$ cat src/rtl/tx_arb_pkg.sv
// Shared types and constants for the byte-serialising transmit arbiter.
package tx_arb_pkg;

  typedef enum logic [1:0] {
    IDLE  = 2'd0,
    ISSUE = 2'd1,
    GUARD = 2'd2
  } state_e;

  localparam logic [7:0] HDR_BASE = 8'hA0;
  localparam int         ID_W     = 4;

  function automatic logic [7:0] header_byte(input logic [ID_W-1:0] id);
    return HDR_BASE | {{(8-ID_W){1'b0}}, id};
  endfunction

endpackage

$ cat src/rtl/tx_arbiter_rr_pick.sv
// Round-robin selector: first asserted request at or after ptr_in, wrapping.
module rr_pick
  import tx_arb_pkg::*;
#(
  parameter int NUM_REQ = 4
) (
  input  logic [NUM_REQ-1:0] req_in,
  input  logic [ID_W-1:0]    ptr_in,
  output logic [ID_W-1:0]    grant_out,
  output logic               any_out
);

  logic [2*NUM_REQ-1:0] rotated;

  // Rotate so bit i means "requester ptr+i"; scanning high-to-low leaves the
  // lowest offset as the final winner.
  always_comb begin
    rotated   = {req_in, req_in} >> ptr_in;
    grant_out = '0;
    any_out   = 1'b0;
    for (int i = NUM_REQ - 1; i >= 0; i--) begin
      if (rotated[i]) begin
        any_out   = 1'b1;
        grant_out = ID_W'((int'(ptr_in) + i) % NUM_REQ);
      end
    end
  end

endmodule

$ cat src/rtl/tx_arbiter.sv
// Round-robin arbiter that frames one requester word into header + LSB-first
// bytes and feeds them one at a time to a downstream byte serializer.
//   state | meaning
//   IDLE  | arbitrating; ready offered to the selected requester
//   ISSUE | waiting for tx not busy, then strobing the current byte
//   GUARD | one cycle covering the tx busy-assert latency
module tx_arbiter
  import tx_arb_pkg::*;
#(
  parameter int NUM_REQ    = 4,
  parameter int WORD_BYTES = 4
) (
  input  logic                                 clk_in,
  input  logic                                 rst_in,
  input  logic [NUM_REQ-1:0]                   req_valid_in,
  input  logic [NUM_REQ-1:0][WORD_BYTES*8-1:0] req_data_in,
  output logic [NUM_REQ-1:0]                   req_ready_out,
  input  logic                                 tx_busy_in,
  output logic                                 tx_new_data_out,
  output logic [7:0]                           tx_data_out,
  output logic                                 busy_out,
  output logic [ID_W-1:0]                      grant_id_out
);

  localparam int W    = WORD_BYTES * 8;
  localparam int BI_W = 4;

  state_e            state_q, state_d;
  logic [ID_W-1:0]   rr_ptr_q, rr_ptr_d;
  logic [ID_W-1:0]   grant_q, grant_d;
  logic [BI_W-1:0]   byte_idx_q, byte_idx_d;
  logic [W-1:0]      shift_q, shift_d;
  logic              tx_new_q, tx_new_d;
  logic [7:0]        tx_data_q, tx_data_d;

  logic [ID_W-1:0]   pick;
  logic              any_valid;
  logic [W-1:0]      pick_word;

  rr_pick #(.NUM_REQ(NUM_REQ)) u_rr_pick (
    .req_in    (req_valid_in),
    .ptr_in    (rr_ptr_q),
    .grant_out (pick),
    .any_out   (any_valid)
  );

  always_comb begin
    pick_word = '0;
    for (int i = 0; i < NUM_REQ; i++) begin
      if (pick == ID_W'(i)) pick_word = req_data_in[i];
    end
  end

  assign req_ready_out = (!rst_in && state_q == IDLE && any_valid)
                         ? ({{(NUM_REQ-1){1'b0}}, 1'b1} << pick) : '0;

  always_comb begin
    state_d    = state_q;
    rr_ptr_d   = rr_ptr_q;
    grant_d    = grant_q;
    byte_idx_d = byte_idx_q;
    shift_d    = shift_q;
    tx_new_d   = 1'b0;
    tx_data_d  = tx_data_q;
    case (state_q)
      IDLE: begin
        if (any_valid) begin
          shift_d    = pick_word;
          grant_d    = pick;
          rr_ptr_d   = (pick == ID_W'(NUM_REQ - 1)) ? '0 : pick + ID_W'(1);
          byte_idx_d = '0;
          state_d    = ISSUE;
        end
      end
      ISSUE: begin
        if (!tx_busy_in) begin
          tx_new_d = 1'b1;
          // Byte 0 is the header; payload bytes are consumed from the LSB end.
          if (byte_idx_q == '0) begin
            tx_data_d = header_byte(grant_q);
          end else begin
            tx_data_d = shift_q[7:0];
            shift_d   = shift_q >> 8;
          end
          state_d = GUARD;
        end
      end
      GUARD: begin
        if (byte_idx_q == BI_W'(WORD_BYTES)) begin
          state_d = IDLE;
        end else begin
          byte_idx_d = byte_idx_q + BI_W'(1);
          state_d    = ISSUE;
        end
      end
      default: state_d = IDLE;
    endcase
  end

  always_ff @(posedge clk_in) begin
    if (rst_in) begin
      state_q    <= IDLE;
      rr_ptr_q   <= '0;
      grant_q    <= '0;
      byte_idx_q <= '0;
      shift_q    <= '0;
      tx_new_q   <= 1'b0;
      tx_data_q  <= 8'h00;
    end else begin
      state_q    <= state_d;
      rr_ptr_q   <= rr_ptr_d;
      grant_q    <= grant_d;
      byte_idx_q <= byte_idx_d;
      shift_q    <= shift_d;
      tx_new_q   <= tx_new_d;
      tx_data_q  <= tx_data_d;
    end
  end

  assign tx_new_data_out = tx_new_q;
  assign tx_data_out     = tx_data_q;
  assign busy_out        = (state_q != IDLE);
  assign grant_id_out    = grant_q;

endmodule

$ cat config.mk
export PLATFORM = asap7
export DESIGN_NAME = tx_arbiter
export DESIGN_NICKNAME = d
export VERILOG_FILES = /design/src/rtl/tx_arb_pkg.sv /design/src/rtl/tx_arbiter_rr_pick.sv /design/src/rtl/tx_arbiter.sv
export SDC_FILE = /design/constraint.sdc
export NUM_CORES = 1
export LEC_CHECK = 0
export BUFFER_PORTS_ARGS = -buffer_cell BUFx2_ASAP7_75t_R
export CAP_MARGIN = 10
export CORE_ASPECT_RATIO = 0.9
export CORE_MARGIN = 1
export CORE_UTILIZATION = 31
export CORNER = TC
export DETAILED_ROUTE_END_ITERATION = 8
export SETUP_SLACK_MARGIN = 15.0
export SLEW_MARGIN = 20
export SYNTH_ARGS = -nofsm -noshare
export SYNTH_HDL_FRONTEND = slang
export SYNTH_SLANG_ARGS = --single-unit
$ cat constraint.sdc
# times in ps, capacitances in fF
create_clock -name clk_in -period 565 [get_ports clk_in]
set_clock_uncertainty 5 [all_clocks]
set_input_delay 56.5 -clock clk_in [delete_from_list [all_inputs] [get_ports clk_in]]
set_output_delay 56.5 -clock clk_in [all_outputs]
set_load 2 [all_outputs]
$ cat asap7_excerpts/config.mk
# Excerpt of asap7/config.mk
# The design's config.mk overrides what is set with ?=.
export DONT_USE_CELLS          = *x1p*_ASAP7* *xp*_ASAP7*
export DONT_USE_CELLS          += SDF* ICG*
export MIN_ROUTING_LAYER       ?= M2
export MIN_CLK_ROUTING_LAYER   ?= M4
export MAX_ROUTING_LAYER       ?= M7
$ cat asap7_excerpts/tech.lef
# Excerpt of asap7/lef/asap7_tech_1x_201209.lef
LAYER M1
  TYPE ROUTING ;
  DIRECTION VERTICAL ;
  PITCH 0.036 ;
  WIDTH 0.018 ;
END M1
LAYER M2
  TYPE ROUTING ;
  DIRECTION HORIZONTAL ;
  WIDTH 0.018 ;
  PITCH 0.045 0.036 ;
END M2
LAYER M3
  TYPE ROUTING ;
  DIRECTION VERTICAL ;
  PITCH 0.036 ;
  WIDTH 0.018 ;
END M3
LAYER M4
  TYPE ROUTING ;
  DIRECTION HORIZONTAL ;
  PITCH 0.048 ;
  WIDTH 0.024 ;
END M4
LAYER M5
  TYPE ROUTING ;
  DIRECTION VERTICAL ;
  PITCH 0.048 ;
  WIDTH 0.024 ;
END M5
LAYER M6
  TYPE ROUTING ;
  DIRECTION HORIZONTAL ;
  PITCH 0.064 ;
  WIDTH 0.032 ;
END M6
LAYER M7
  TYPE ROUTING ;
  DIRECTION VERTICAL ;
  PITCH 0.064 ;
  WIDTH 0.032 ;
  TYPE ROUTING ;
  DIRECTION VERTICAL ;
END M7
# Excerpt of asap7/lef/asap7sc7p5t_28_R_1x_220121a.lef
SITE asap7sc7p5t
  CLASS CORE ;
  SIZE 0.054 BY 0.270 ;
END asap7sc7p5t
$ cat asap7_excerpts/setRC.tcl
# Excerpt of asap7/setRC.tcl
# kohm/um and fF/um, for estimates until the routed wires are extracted.
set_layer_rc -layer M2 -resistance 4.62311E-02 -capacitance 1.84542E-01
set_layer_rc -layer M3 -resistance 3.63251E-02 -capacitance 1.53955E-01
set_layer_rc -layer M4 -resistance 2.03083E-02 -capacitance 1.89434E-01
set_layer_rc -layer M5 -resistance 1.93005E-02 -capacitance 1.71593E-01
set_layer_rc -layer M6 -resistance 1.18619E-02 -capacitance 1.76146E-01
set_layer_rc -layer M7 -resistance 1.25311E-02 -capacitance 1.47030E-01
set_wire_rc -signal -resistance 3.23151E-02 -capacitance 1.73323E-01
set_wire_rc -clock -resistance 5.13971E-02 -capacitance 1.44549E-01
$ cat asap7_excerpts/cells.lib
/* Parts of the Liberty data used for synthesis and timing (excerpt, values as in the source). It
   holds, for a selection of cell families, the type with the most instances after synthesis (run
   1). Some cells of the worst setup path after layout (run 1) are included. Delay tables are given
   for some arcs of that path. The other tables are samples, cut to their first index points. All
   files have the units and conditions of the first. Everything else is left out. */
/* asap7/lib/NLDM/asap7sc7p5t_INVBUF_RVT_TT_nldm_220122.lib.gz */
library (asap7sc7p5t_INVBUF_RVT_TT_nldm_211120) {
  delay_model : table_lookup;
  capacitive_load_unit (1,ff);
  leakage_power_unit : "1pW";
  time_unit : "1ps";
  voltage_unit : "1V";
  nom_temperature : 25;
  nom_voltage : 0.7;
  operating_conditions (PVT_0P7V_25C) {
    process : 1;
    temperature : 25;
    voltage : 0.7;
  }
  lu_table_template (delay_template_7x7_x1) {
    variable_1 : input_net_transition;
    variable_2 : total_output_net_capacitance;
  }
  cell (INVx1_ASAP7_75t_R) {
    area : 0.04374;
    pin (Y) {
      direction : output;
      function : "!A";
      timing () {
        related_pin : "A";
        timing_sense : negative_unate;
        timing_type : combinational;
        cell_rise (delay_template_7x7_x1) {
          index_1 ("5, 10, 20, 40, 80, 160, 320");
          index_2 ("0.72, 1.44, 2.88, 5.76, 11.52, 23.04, 46.08");
          values ( \
            "6.90715, 9.84125, 15.5755, 26.9756, 49.6911, 95.0852, 185.841", \
            "8.69936, 11.6159, 17.3129, 28.738, 51.4415, 96.774, 187.526", \
            "11.5932, 15.2686, 21.1646, 32.4575, 55.0418, 100.506, 191.151", \
            "15.6899, 20.6986, 28.2361, 39.9619, 62.513, 107.798, 198.791", \
            "21.0838, 28.1233, 38.7407, 54.3196, 77.9532, 123.03, 213.516", \
            "28.5652, 38.3047, 53.061, 74.7708, 106.1, 154.007, 243.749", \
            "38.8422, 52.0426, 72.259, 102.852, 146.785, 210.057, 305.864" \
          );
        }
      }
    }
    pin (A) {
      direction : input;
      capacitance : 0.619928;
    }
  }
}
/* asap7/lib/NLDM/asap7sc7p5t_SEQ_RVT_TT_nldm_220123.lib */
library (asap7sc7p5t_SEQ_RVT_TT_nldm_220123) {
  lu_table_template (delay_template_7x7) {
    variable_1 : input_net_transition;
    variable_2 : total_output_net_capacitance;
  }
  power_lut_template (passive_power_template_7x1) {
    variable_1 : input_transition_time;
  }
  cell (DFFHQNx1_ASAP7_75t_R) {
    area : 0.2916;
    leakage_power () {
      value : 229.737;
    }
    pin (QN) {
      direction : output;
      function : "IQN";
      timing () {
        related_pin : "CLK";
        timing_sense : non_unate;
        timing_type : rising_edge;
        cell_fall (delay_template_7x7) {
          index_1 ("5, 10, 20, 40, 80, 160, 320");
          index_2 ("0.72, 1.44, 2.88, 5.76, 11.52, 23.04, 46.08");
          values ( \
            "45.3965, 50.6291, 58.9449, 71.3712, 92.0028, 130.155, 205.035", \
            "47.1353, 52.3665, 60.6831, 73.1098, 93.7363, 131.906, 206.78", \
            "50.4067, 55.6394, 63.9543, 76.3841, 97.0178, 135.181, 210.049", \
            "56.0443, 61.2689, 69.5821, 82.014, 102.663, 140.816, 215.688", \
            "63.7522, 69.0054, 77.3232, 89.7627, 110.403, 148.556, 223.446", \
            "74.2208, 79.4393, 87.7537, 100.194, 120.85, 159.017, 233.905", \
            "88.24, 93.4425, 101.744, 114.199, 134.848, 173.039, 247.907" \
          );
        }
      }
    }
    pin (CLK) {
      direction : input;
      capacitance : 0.474736;
      internal_power () {
        when : "(!D * !QN)";
        fall_power (passive_power_template_7x1) {
          index_1 ("5, 10");
          values ( \
            "0.573837, 0.570405" \
          );
        }
      }
    }
    pin (D) {
      direction : input;
      capacitance : 0.558822;
    }
    ff (IQN,IQNN) {
      clocked_on : "CLK";
      next_state : "!D";
    }
  }
}
/* asap7/lib/NLDM/asap7sc7p5t_SIMPLE_RVT_TT_nldm_211120.lib.gz */
library (asap7sc7p5t_SIMPLE_RVT_TT_nldm_211120) {
  cell (AND3x1_ASAP7_75t_R) {
    area : 0.08748;
    leakage_power () {
      value : 100.76;
    }
    pin (Y) {
      direction : output;
      function : "(A * B * C)";
    }
    pin (A) {
      direction : input;
      capacitance : 0.589755;
    }
    pin (B) {
      direction : input;
      capacitance : 0.553015;
    }
    pin (C) {
      direction : input;
      capacitance : 0.55229;
    }
  }
  cell (OR4x1_ASAP7_75t_R) {
    area : 0.10206;
    leakage_power () {
      value : 88.8269;
    }
    pin (Y) {
      direction : output;
      function : "(A) + (B) + (C) + (D)";
    }
    pin (A) {
      direction : input;
      capacitance : 0.596175;
    }
    pin (B) {
      direction : input;
      capacitance : 0.551855;
    }
    pin (C) {
      direction : input;
      capacitance : 0.547777;
    }
    pin (D) {
      direction : input;
      capacitance : 0.567232;
    }
  }
}
======== Use of the excerpt's cells after synthesis (run 1) ========
cells by type
  cell                           count  area (um^2)
  AND3x1                         139    12.160
  OR4x1                          59     6.022
  DFFHQNx1                       51     14.872
  INVx1                          31     1.356
  types not in the excerpt (22)  197    18.881
  all cells                      477    53.290

======== Cell delays on the worst setup path of the routed design (run 1) ========
Loads are pin plus wire capacitance. Wire resistance can move a delay away from a plain table lookup.
start of the path
  kind .................................... register -> output
  launch clock arrival .................... 58.9 ps
arcs
  cell      timing arc  transitions  input wire delay (ps)  input slew (ps)  load capacitance (fF)  cell delay (ps)  arrival at the output (ps)
  DFFHQNx1  CLK->QN     rise->fall   0.0                    29.0             3.95                   70.9             129.8
  INVx1     A->Y        fall->rise   0.5                    43.4             2.43                   26.6             156.9
  AO211x2   A1->Y       rise->rise   0.2                    31.9             2.08                   37.0             194.1
  AO21x2    A1->Y       rise->rise   0.2                    16.2             45.92                  92.1             286.4
  AND3x1    A->Y        rise->rise   27.4                   243.3            0.71                   53.4             367.1
  BUFx2     A->Y        rise->rise   0.1                    17.3             2.28                   23.2             390.4
at the end point
  data arrival time ....................... 390.5 ps
  required time ........................... 503.5 ps
  setup slack ............................. 113.0 ps

==> results of run 1 <==
==> worst max-delay path by stage <==
stage                        to  slack (ps)                     start
5_1_grt        req_ready_out[0]         102  rr_ptr_q[1]$_SDFFE_PP0P_
3_5_place_dp   req_ready_out[2]         188           req_valid_in[0]
3_3_place_gp   req_ready_out[0]         191           req_valid_in[0]
2_1_floorplan  req_ready_out[2]         279  rr_ptr_q[1]$_SDFFE_PP0P_
6_report       req_ready_out[0]         113  rr_ptr_q[1]$_SDFFE_PP0P_
4_1_cts        req_ready_out[0]         120  rr_ptr_q[1]$_SDFFE_PP0P_
==> cell usage in the layout (no fill, tap or decap), drive strengths merged <==
cell and instances:
BUF 161, AND3 139, OR4 59, DFFHQN 51
OR3 32, INV 32, AO21 31, NAND2 30
OA21 9, NOR2 9, AO32 8, OA211 7
AND2 6, AOI211 3, XOR2 2, TIELO 2
AO221 2, AO211 1, AOI21 1, AOI221 1
NAND3 1, XNOR2 1
==> area by class of cell <==
type / count / area, sq um / area share [%]
repair buffers: 153 / 11.20 / 17.46
well taps: 90 / 2.624 / 4.093
clock buffers: 8 / 1.225 / 1.910
inverters: 32 / 1.414 / 2.206
flip-flops and latches: 51 / 14.87 / 23.19
tie cells: 2 / 0.08748 / 0.1364
multi-input cells: 342 / 32.70 / 51.00
==> cell usage after synthesis, types with 2 or more instances <==
library cell / number / area share (%)
AOI211x1: 3 / 0.98
NAND2x1: 30 / 4.9
BUFx2: 36 / 4.9
NOR2x1: 9 / 1.5
DFFHQNx1: 51 / 28
OA21x2: 9 / 1.7
AND2x2: 6 / 0.98
AO221x1: 2 / 0.55
OR3x1: 32 / 5.3
XOR2x2: 2 / 0.60
AO32x1: 8 / 1.8
AO21x2: 25 / 4.8
AO21x1: 6 / 0.98
OR4x1: 59 / 11
BUFx3: 9 / 1.5
BUFx6f: 6 / 1.6
OA211x2: 7 / 1.5
INVx1: 31 / 2.5
AND3x1: 139 / 23
==> stage by stage <==
stage,hold slack (ps),instance area [sq um]
after CTS,28.58,64.12
after floorplan,51.38,53.33
after global placement,53.47,62.90
final,30.18,64.12
after detailed placement,53.91,62.90
after global routing,27.89,64.12
==> layer usage <==
metal / track usage [%] / wire length (um) / vias to the layer above
M3: 12.51 / 596 / 347
M4: 4.433 / 206 / 78
M6: 0 / 0 / 0
M1: - / - / 1950
M7: 0 / 0 / -
M5: 2.199 / 70 / 0
M2: 17.93 / 579 / 2529
==> flip-flops by register name (all words and copies together) (netlist names) <==
register,count
byte_idx_q,4
shift_q,32
tx_data_out,8
tx_new_data_out,1
rr_ptr_q,2
grant_id_out,2
state_q,2
==> worst max-delay path, stage by stage (launching register included) <==
cell      delay [ps]
DFFHQNx1          71
INVx1             27
AO211x2           37
AO21x2            92
AND3x1            53
BUFx2             23
==> logic make-up after synthesis <==
kind of cell,count (synthesis)
XOR/XNOR,3
AND/OR/NAND/NOR,276
AO/OA/AOI/OAI,63
flip-flops,51
buffers and inverters,83
other,1
==> power groups by stage <==
stage               sequential [W]  clock (W)  combinational [W]
detailed placement        0.000144          0           0.000148
finish                    0.000139  0.0000776           0.000149
CTS                       0.000139  0.0000783           0.000149
floorplan                 0.000142          0           0.000131
global placement          0.000144          0           0.000147
global route              0.000140  0.0000815           0.000156
==> results.tsv, run 1 <==
stage	metric	value	unit
run_status	outcome	finished, final reports clean	
yosys	compound-cell area share of the yosys netlist	13.35	%
final_layout	fraction of layout cells with a size suffix above 1	36.56	%
sta	FMAX	2.212	GHz
final_layout	Final nets	722	
clocking	# resized after CTS	0	
yosys	area share of fa/ha/maj cells after synthesis	0	%
yosys	Avg Cell Area, Syn	0.1117	sq um
sta	Final min period	452.0	ps
pwr	Final Total Pwr	0.0003658	W
drt	Post-Route WL	1452	um
clocking	CTS buffer count	5	
final_layout	Final Core Density	38.33	%
floorplanning	DIE WIDTH	15.82	um
yosys	Seq/Total Area, Yosys	27.91	%
pwr	Pint	0.0002462	W
global_route	Tot GR Track Use	7.497	%
worst_setup_path	worst reg2reg path startpoint	rr_ptr_q[1]$_SDFFE_PP0P_	
pwr	pwr/cell area	5705	nW/um^2
yosys	Ys Warns	1	
clocking	TritonCTS clock tree	done	
drt	ANT nets after route	0	
sta	setup violators final	0	
floorplanning	die area	228.4	sq um
drt	drt initial violations	115	
yosys	Synth async-reset ratio	0	%
sta	setup tns final	0	ps
worst_setup_path	Worst setup EP type	output port	
sta	RSZ-0062 raised after global routing	false	
worst_setup_path	worst r2r dst	shift_q[9]$_SDFFE_PP0P_	
pwr	Leak	54.76	nW
clocking	CTS root buf	BUFx4	
final_layout	Layout fillers	860	
yosys	simple-gate share of the synthesized area	47.06	%
placement	GPL Wtd Cong	0.5619	
drt	Avg WL per Cell	2.142	um
sta	Slew headroom	20.00	%
floorplanning	Core ar.	167.3	sq um
final_layout	non-filler cells, final	678	
floorplanning	die height	14.44	um
floorplanning	row count	45	
clocking	# clock sinks	51	
sta	Tcrit/Tclk final	80.01	%
placement	HPWL reported at the end of detailed placement	1079	um
clocking	H-tree depth	2	
hold_path	Hold EP	state_q[0]$_SDFFE_PP0P_	
yosys	#FFs+latches synth	51	
worst_setup_path	WP data required	503	ps
placement	DP Cell Count	670	
worst_setup_path	R2R depth	7	
clocking	clock slew at reported path FFs	29	ps
pwr	Clock Power Share	21.2	%
final_layout	P&R area growth vs syn	20.33	%
worst_setup_path	CP arrival	391	ps
floorplanning	boundary pin count	153	
worst_setup_path	R2R setup slack	183	ps
pwr	Net Sw Power	0.0001195	W
pwr	sw frac	32.68	%
placement	Buffers on Ports	150	
worst_setup_path	WS Path Type	reg2out	
yosys	largest family of logic cells by synthesized area	simple AND/OR/NAND/NOR gates	
global_route	grt ovf	0	
yosys	Cell variety after synth	26	
hold_path	Hold/Removal Path Class	in2reg	
floorplanning	Starting Density	31.85	%
job	Max-cap violations	0	
drt	drt pass-1 iters	4	
worst_setup_path	crit start category	flip-flop	
yosys	Mapped Area	53.29	sq um
sta	max-slew violation count	0	
placement	DP Worst Slack	187.6	ps
sta	final worst slack	113.0	ps
drt	drt via density	7.233	
clocking	clock latency on the worst-skew pair	59	ps
global_route	largest net degree at the start of global routing	68	
global_route	first-pass GRT wire length	2236	um
yosys	Synth Flop Type	DFFHQNx1	
clocking	Clock Path Buffers	2	
yosys	fraction of synthesized cell area in xor and xnor cells	0.9029	%
drt	final routed DRC violation total	0	
pwr	sequential share of power	38.1	%
yosys	Syn Inst Count	477	
final_layout	ANT cells	0	
drt	via count	4904	
worst_setup_path	critical-path maximum fanout	67	
clocking	postcts setup bufs	0	
pwr	largest vdd supply drop	1430	uV
hold_path	hold path startpoint	tx_busy_in	
sta	Final Hold Vio Count	0	
pwr	combinational power share	40.7	%
clocking	cts hold-fix bufs	0	
sta	Worst Max-Slew Pin Slew	256.0	ps
hold_path	Hold Path Depth	4	
global_route	vias in the first global route	4684	
No activity file was read; power rests on OpenSTA's default activity.
==> inputs of run 2 (changes only) <==
--- a/config.mk
+++ b/config.mk
@@ -5,6 +5,7 @@
 export SDC_FILE = /design/constraint.sdc
 export NUM_CORES = 1
 export LEC_CHECK = 0
+export ABC_AREA = 1
 export BUFFER_PORTS_ARGS = -buffer_cell BUFx2_ASAP7_75t_R
 export CAP_MARGIN = 10
 export CORE_ASPECT_RATIO = 0.9
==> constraint.sdc (replaced) <==
# times in ps, capacitances in fF
create_clock -name clk_in -period 370 [get_ports clk_in]
set_clock_uncertainty 5 [all_clocks]
set_input_delay 37 -clock clk_in [delete_from_list [all_inputs] [get_ports clk_in]]
set_output_delay 37 -clock clk_in [all_outputs]
set_load 2 [all_outputs]
==> run 2 against run 1 <==
Against the previous run: the flow now finishes with violations (setup timing); design area grew 49%; non-clock buffer count is 58 higher; sequential power is 95% higher; first-iteration DRC count down 56%; hold slack lost 19 ps; die area is 35% higher; clock power grew 4.4%; register-to-register slack lost 190 ps; critical path depth grew 6; worst setup slack lost 140 ps; sequential share of layout area down 7.6 points; critical endpoint unchanged.
==> results.tsv, run 2 <==
stage	metric	value	unit
clocking	H-tree depth	2	
worst_setup_path	most used cell, CP	NAND2x1	
clocking	CTS root buf	BUFx4	
global_route	largest net degree at the start of global routing	33	
clocking	TritonCTS clock tree	done	
final_layout	commonest non-fill, non-tap cell in the layout	BUFx2	
sta	RSZ-0062 raised after global routing	true	
pwr	Pint	0.0009822	W
yosys	top post-synthesis cells by area	NAND3x1 28%, DFFHQNx1 20%, OAI21x1 11%	
worst_setup_path	WS Path Type	reg2out	
yosys	Synth Flop Type	DFFHQNx1	
placement	placed inst area	88.75	sq um
job	Max-cap violations	0	
clocking	cts hold-fix bufs	0	
floorplanning	boundary pin count	153	
yosys	Seq/Total Area, Yosys	19.88	%
placement	Buffers on Ports	150	
floorplanning	die area	307.5	sq um
worst_setup_path	Worst setup EP type	output port	
clocking	Clock Path Buffers	2	
final_layout	most flop-heavy register	shift_q	
final_layout	P&R area growth vs syn	27.58	%
yosys	top-count cell post-synth	NAND3x1	
floorplanning	Core ar.	237.8	sq um
yosys	Avg Cell Area, Syn	0.1253	sq um
sta	Final Hold Vio Count	0	
final_layout	fin area	95.43	sq um
pwr	pwr/cell area	21540	nW/um^2
sta	FMAX	2.529	GHz
floorplanning	Starting Density	31.46	%
floorplanning	row count	54	
sta	Final min period	395.5	ps
final_layout	multi-input combinational cell area	54.21	sq um
worst_setup_path	CP arrival	353	ps
clocking	clock latency on the worst-skew pair	60	ps
final_layout	Final nets	897	
pwr	sw frac	52.21	%
run_status	failing checks	setup timing	
global_route	grt ovf	0	
clocking	# clock sinks	51	
clocking	CTS buffer count	5	
yosys	Synth async-reset ratio	0	%
final_layout	commonest cells after routing, fill and taps aside	148 x BUFx2, 116 x NAND3x1, 84 x NAND2x1	
floorplanning	die height	16.74	um
yosys	area leader, netlist	NAND3x1	
pwr	Clock Power Share	3.9	%
final_layout	fraction of layout cells with a size suffix above 1	38.06	%
final_layout	Seq. cell area	14.87	sq um
final_layout	Layout fillers	1130	
drt	ANT nets after route	0	
floorplanning	DIE WIDTH	18.37	um
drt	Post-Route WL	1793	um
worst_setup_path	Worst path max stage delay	61	ps
placement	DP Cell Count	841	
yosys	Ys Warns	1	
yosys	Syn Inst Count	597	
final_layout	max reg flops	32	
hold_path	Hold/Removal Path Class	in2reg	
run_status	outcome	complete, but fails checks	
global_route	first-pass GRT wire length	2788	um
final_layout	non-filler cells, final	870	
drt	final routed DRC violation total	0	
sta	max-slew violation count	0	
final_layout	ANT cells	0	
worst_setup_path	crit start category	flip-flop	
pwr	combinational power share	82.9	%
pwr	sequential share of power	13.2	%
pwr	Net Sw Power	0.001073	W
sta	setup tns final	-163.4	ps
drt	drt initial violations	51	
drt	drt via density	6.501	
worst_setup_path	WP data required	328	ps
worst_setup_path	critical-path maximum fanout	7	
yosys	Cell variety after synth	27	
yosys	#FFs+latches synth	51	
yosys	Commonest cells post-synth	129 x NAND3x1, 87 x NAND2x1, 68 x OAI21x1	
sta	setup violators final	23	
global_route	Tot GR Track Use	6.940	%
pwr	Leak	75.94	nW
sta	Tcrit/Tclk final	106.9	%
placement	GPL Wtd Cong	0.5594	
sta	Worst Max-Slew Pin Slew	133.5	ps
final_layout	Final Core Density	40.13	%
drt	drt pass-1 iters	3	
sta	Hold Slack	10.91	ps
worst_setup_path	crit-path cells	BUFx6f, INVx6, NAND2x1, AOI21x1, NOR2x1, NAND2x1, NOR3x1, OR3x2, INVx3, AND4x1, BUFx3	
yosys	Mapped Area	74.80	sq um
drt	via count	5656	
placement	HPWL reported at the end of detailed placement	1407	um
yosys	Yosys top cell area share	27.66	%
sta	final worst slack	-25.47	ps
drt	Avg WL per Cell	2.061	um
worst_setup_path	critical path's slowest cell	DFFHQNx1	
global_route	vias in the first global route	5364	
clocking	clock slew at reported path FFs	28	ps
sta	Slew headroom	58.29	%
pwr	largest vdd supply drop	7315	uV
run 2: changes by cell type after synthesis, moves of 14 or more:
cell,before,now
AND3x1,139,3
NAND3x1,1,129
OAI21x1,0,68
OR4x1,59,0
NAND2x1,30,87
AOI21x1,1,44
AO21x2,25,0
INVx1,31,55
OA21x2,9,30
OR3x1,32,11
NOR2x1,9,23
run 2: layer usage:
metal  wire length (um)  vias up  share of wire, %  GRT usage (%)
M7                    0        -                 0              0
M6                    3        2              0.17         0.1410
M5                   89        2               5.0          2.421
M4                  151       93               8.4          2.445
M3                  820      259                46          12.87
M2                  727     2987                41          16.22
M1                    -     2313                 -              -
run 2: critical path: cells and delay by family (launching register included):
| kind | cells | cell delay, ps |
|---|---|---|
| and+or+nand+nor | 6 | 139 |
| buffers and inverters | 4 | 75 |
| DFF | 1 | 61 |
| AOI/OAI and AO/OA | 1 | 15 |
run 2: stage by stage:
stage	power [W]	worst slack (ps)
finish	0.002056	-25.47
global route	0.002142	-38.58
CTS	0.001925	-23.75
detailed placement	0.001738	6.416
global placement	0.001737	7.466
floorplan	0.001565	15.73
run 2: cell type report:
type | count | share of cell area [%]
flip-flops and latches | 51 | 15.58
inverters | 57 | 2.796
clock inverters | 1 | 0.07639
multi-input cells | 434 | 56.81
repair buffers | 211 | 20.73
tie cells | 2 | 0.09167
well taps | 108 | 3.300
clock buffers | 6 | 0.6112
run 2: what timing repair did:
item | CTS | global route
gates resized for setup | 32 | 31
setup buffers | 13 | 2
cloned | 2 | 5
pin swaps | 11 | 10
setup endpoints to repair | 32 | 37
run 2: power groups by stage:
stage,registers [W],clock network [W],logic (W)
after floorplan,0.000276,0,0.00129
after global placement,0.000279,0,0.00146
after detailed placement,0.000279,0,0.00146
after CTS,0.000272,0.0000824,0.00157
after global routing,0.000274,0.0000873,0.00178
final,0.000271,0.0000810,0.00170
run 2: cell families (layout without fill, tap and decap cells):
group,after synthesis,count (layout),share of synthesized area [%]
flops,51,51,19.88
xor+xnor,3,3,0.6433
other cells,1,2,0.05848
compound gates,160,160,24.48
simple gates,271,271,44.66
buf+inv,111,275,10.27
run 2: final timing paths:
kind | slack (ps) | startpoint | cells past startpoint | endpoint
setup / recovery | -25 | rr_ptr_q[0]$_SDFFE_PP0P_ | 11 | req_ready_out[0]
hold / removal | 11 | tx_busy_in | 3 | state_q[0]$_SDFFE_PP0P_
setup reg to reg | -9 | rr_ptr_q[0]$_SDFFE_PP0P_ | 16 | shift_q[20]$_SDFFE_PP0P_
hold reg to reg | 55 | shift_q[7]$_SDFFE_PP0P_ | 1 | tx_data_out[7]$_SDFFE_PP0P_
==> inputs of run 3 (changes only) <==
--- a/config.mk
+++ b/config.mk
@@ -8,11 +8,12 @@
 export ABC_AREA = 1
 export BUFFER_PORTS_ARGS = -buffer_cell BUFx2_ASAP7_75t_R
 export CAP_MARGIN = 10
-export CORE_ASPECT_RATIO = 0.9
+export CORE_ASPECT_RATIO = 0.5
 export CORE_MARGIN = 1
 export CORE_UTILIZATION = 31
 export CORNER = TC
 export DETAILED_ROUTE_END_ITERATION = 8
+export PLACE_DENSITY = 0.64
 export SETUP_SLACK_MARGIN = 15.0
 export SLEW_MARGIN = 20
 export SYNTH_ARGS = -nofsm -noshare
==> run 3 against run 2 <==
Against the previous run: first-iteration DRC count is 94% higher; combinational power increased by 8%; die area grew 1.2%; core utilization rose by 0.92 points; the run still ends with setup timing unresolved; worst setup slack improved by 1.8 ps.
==> results.tsv, run 3 (synthesis results as in run 2) <==
stage	metric	value	unit
run_status	outcome	complete, but fails checks	
run_status	failing checks	setup timing	
hold_path	hold path startpoint	tx_busy_in	
sta	Final Hold Vio Count	0	
pwr	largest vdd supply drop	7547	uV
global_route	vias in the first global route	6015	
hold_path	Hold/Removal Path Class	in2reg	
placement	DP Cell Count	818	
clocking	TritonCTS clock tree	done	
drt	drt via density	6.916	
drt	ANT nets after route	0	
global_route	first-pass GRT wire length	2888	um
global_route	M4 Usage GRT	1.685	%
sta	Worst Max-Slew Pin Slew	133.6	ps
floorplanning	row count	40	
worst_setup_path	CP startpoint	rr_ptr_q[0]$_SDFFE_PP0P_	
floorplanning	Core ar.	236.8	sq um
placement	DP Worst Slack	-0.9790	ps
floorplanning	die area	311.2	sq um
worst_setup_path	Worst setup EP type	output port	
global_route	Tot GR Track Use	7.298	%
sta	Slew headroom	58.25	%
final_layout	Final nets	910	
global_route	busiest grt layer	M2	
clocking	clock latency on the worst-skew pair	50	ps
placement	GPL Wtd Cong	0.5709	
sta	setup violators final	21	
final_layout	commonest non-fill, non-tap cell in the layout	BUFx2	
global_route	global-route M2 utilization	15.97	%
final_layout	fraction of layout cells with a size suffix above 1	38.27	%
sta	final worst slack	-23.66	ps
global_route	M3 GRT Util	14.96	%
drt	via count	5920	
final_layout	Layout fillers	1106	
clocking	CTS root buf	BUFx8	
final_layout	max reg flops	32	
floorplanning	boundary pin count	153	
final_layout	P&R area growth vs syn	29.96	%
sta	RSZ-0062 raised after global routing	true	
sta	Final min period	393.7	ps
worst_setup_path	critical-path maximum fanout	6	
final_layout	commonest cells after routing, fill and taps aside	146 x BUFx2, 128 x NAND3x1, 80 x NAND2x1	
hold_path	Hold Path Depth	3	
global_route	grt ovf	0	
clocking	clock slew at reported path FFs	19	ps
sta	Hold Slack	21.93	ps
sta	FMAX	2.540	GHz
worst_setup_path	CP arrival	352	ps
drt	M3 wire length	905	um
final_layout	non-filler cells, final	856	
drt	final routed DRC violation total	0	
worst_setup_path	R2R depth	14	
final_layout	Final Core Density	41.05	%
final_layout	ANT cells	0	
drt	Post-Route WL	1900	um
worst_setup_path	crit start category	flip-flop	
final_layout	most flop-heavy register	shift_q	
sta	max-slew violation count	0	
drt	M4 wire len	119	um
floorplanning	Starting Density	31.59	%
global_route	largest net degree at the start of global routing	31	
drt	drt initial violations	99	
pwr	Leak	81.15	nW
sta	Tcrit/Tclk final	106.4	%
clocking	H-tree depth	2	
clocking	# clock sinks	51	
worst_setup_path	WP data required	328	ps
placement	Buffers on Ports	150	
pwr	pwr/cell area	22870	nW/um^2
clocking	cts hold-fix bufs	0	
floorplanning	die height	12.98	um
drt	M2 wire length	742	um
drt	Avg WL per Cell	2.220	um
job	Max-cap violations	0	
worst_setup_path	WS Path Type	reg2out	
floorplanning	DIE WIDTH	23.97	um
clocking	CTS buffer count	5	
worst_setup_path	worst reg2reg path startpoint	rr_ptr_q[0]$_SDFFE_PP0P_	
clocking	Clock Path Buffers	2	
drt	drt pass-1 iters	4	
placement	HPWL reported at the end of detailed placement	1480	um
sta	setup tns final	-169.7	ps
[run 3: cell types whose count changed in the layout (fill, tap and decap cells not counted), sizes merged]
cell     before  now
CKINVDC       0    1
INV          58   57
BUF         217  231
[run 3: routing by layer]
metal	part of all wire (%)	up-vias
M4	6.3	141
M3	48	285
M2	39	3140
M1	-	2352
M6	0	0
M7	0	-
M5	6.9	2
[run 3: repair_timing]
action                                  CTS  global route
gates resized for setup                  59            16
endpoints found under the setup margin   37            38
pin swaps                                28             6
setup buffers                            17             3
gates cloned                              7             4
[run 3: cell type report]
| cell class | instances | area [sq um] | share of cell area (%) |
|---|---|---|---|
| multi-input cells | 434 | 52.93 | 54.45 |
| repair buffers | 224 | 22.83 | 23.49 |
| flip-flops and latches | 51 | 14.87 | 15.30 |
| inverters | 57 | 2.639 | 2.715 |
| well taps | 80 | 2.333 | 2.400 |
| clock buffers | 7 | 1.196 | 1.230 |
| clock inverters | 1 | 0.3208 | 0.3300 |
| tie cells | 2 | 0.08748 | 0.09000 |
[run 3: critical path: stages, from the launching register on]
cell and delay [ps]:
DFFHQNx1 63, BUFx6f 26, BUFx6f 19, NAND2x2 10
AOI21x1 13, NOR2x1 20, NAND2x1 18, NOR3x1 21
OR3x2 44, INVx3 14, AND4x1 30, BUFx3 20
[run 3: through the flow]
| step | power [W] | instance area [sq um] |
|---|---|---|
| CTS | 0.002177 | 95.94 |
| global route | 0.002301 | 97.20 |
| floorplan | 0.001565 | 75.55 |
| finish | 0.002223 | 97.20 |
| detailed placement | 0.001789 | 88.95 |
| global placement | 0.001780 | 88.95 |
[run 3: final timing paths]
path / endpoint / slack (ps)
hold reg to reg: tx_data_out[7]$_SDFFE_PP0P_ / 54
setup reg to reg: shift_q[23]$_SDFFE_PP0P_ / -8
setup / recovery: req_ready_out[3] / -24
hold / removal: state_q[0]$_SDFFE_PP0P_ / 22
[run 3: power by group]
| group | switching [W] | internal (W) |
|---|---|---|
| Combinational | 0.00101 | 0.000817 |
| Clock | 0.0000590 | 0.0000646 |
| Sequential | 0.0000258 | 0.000247 |
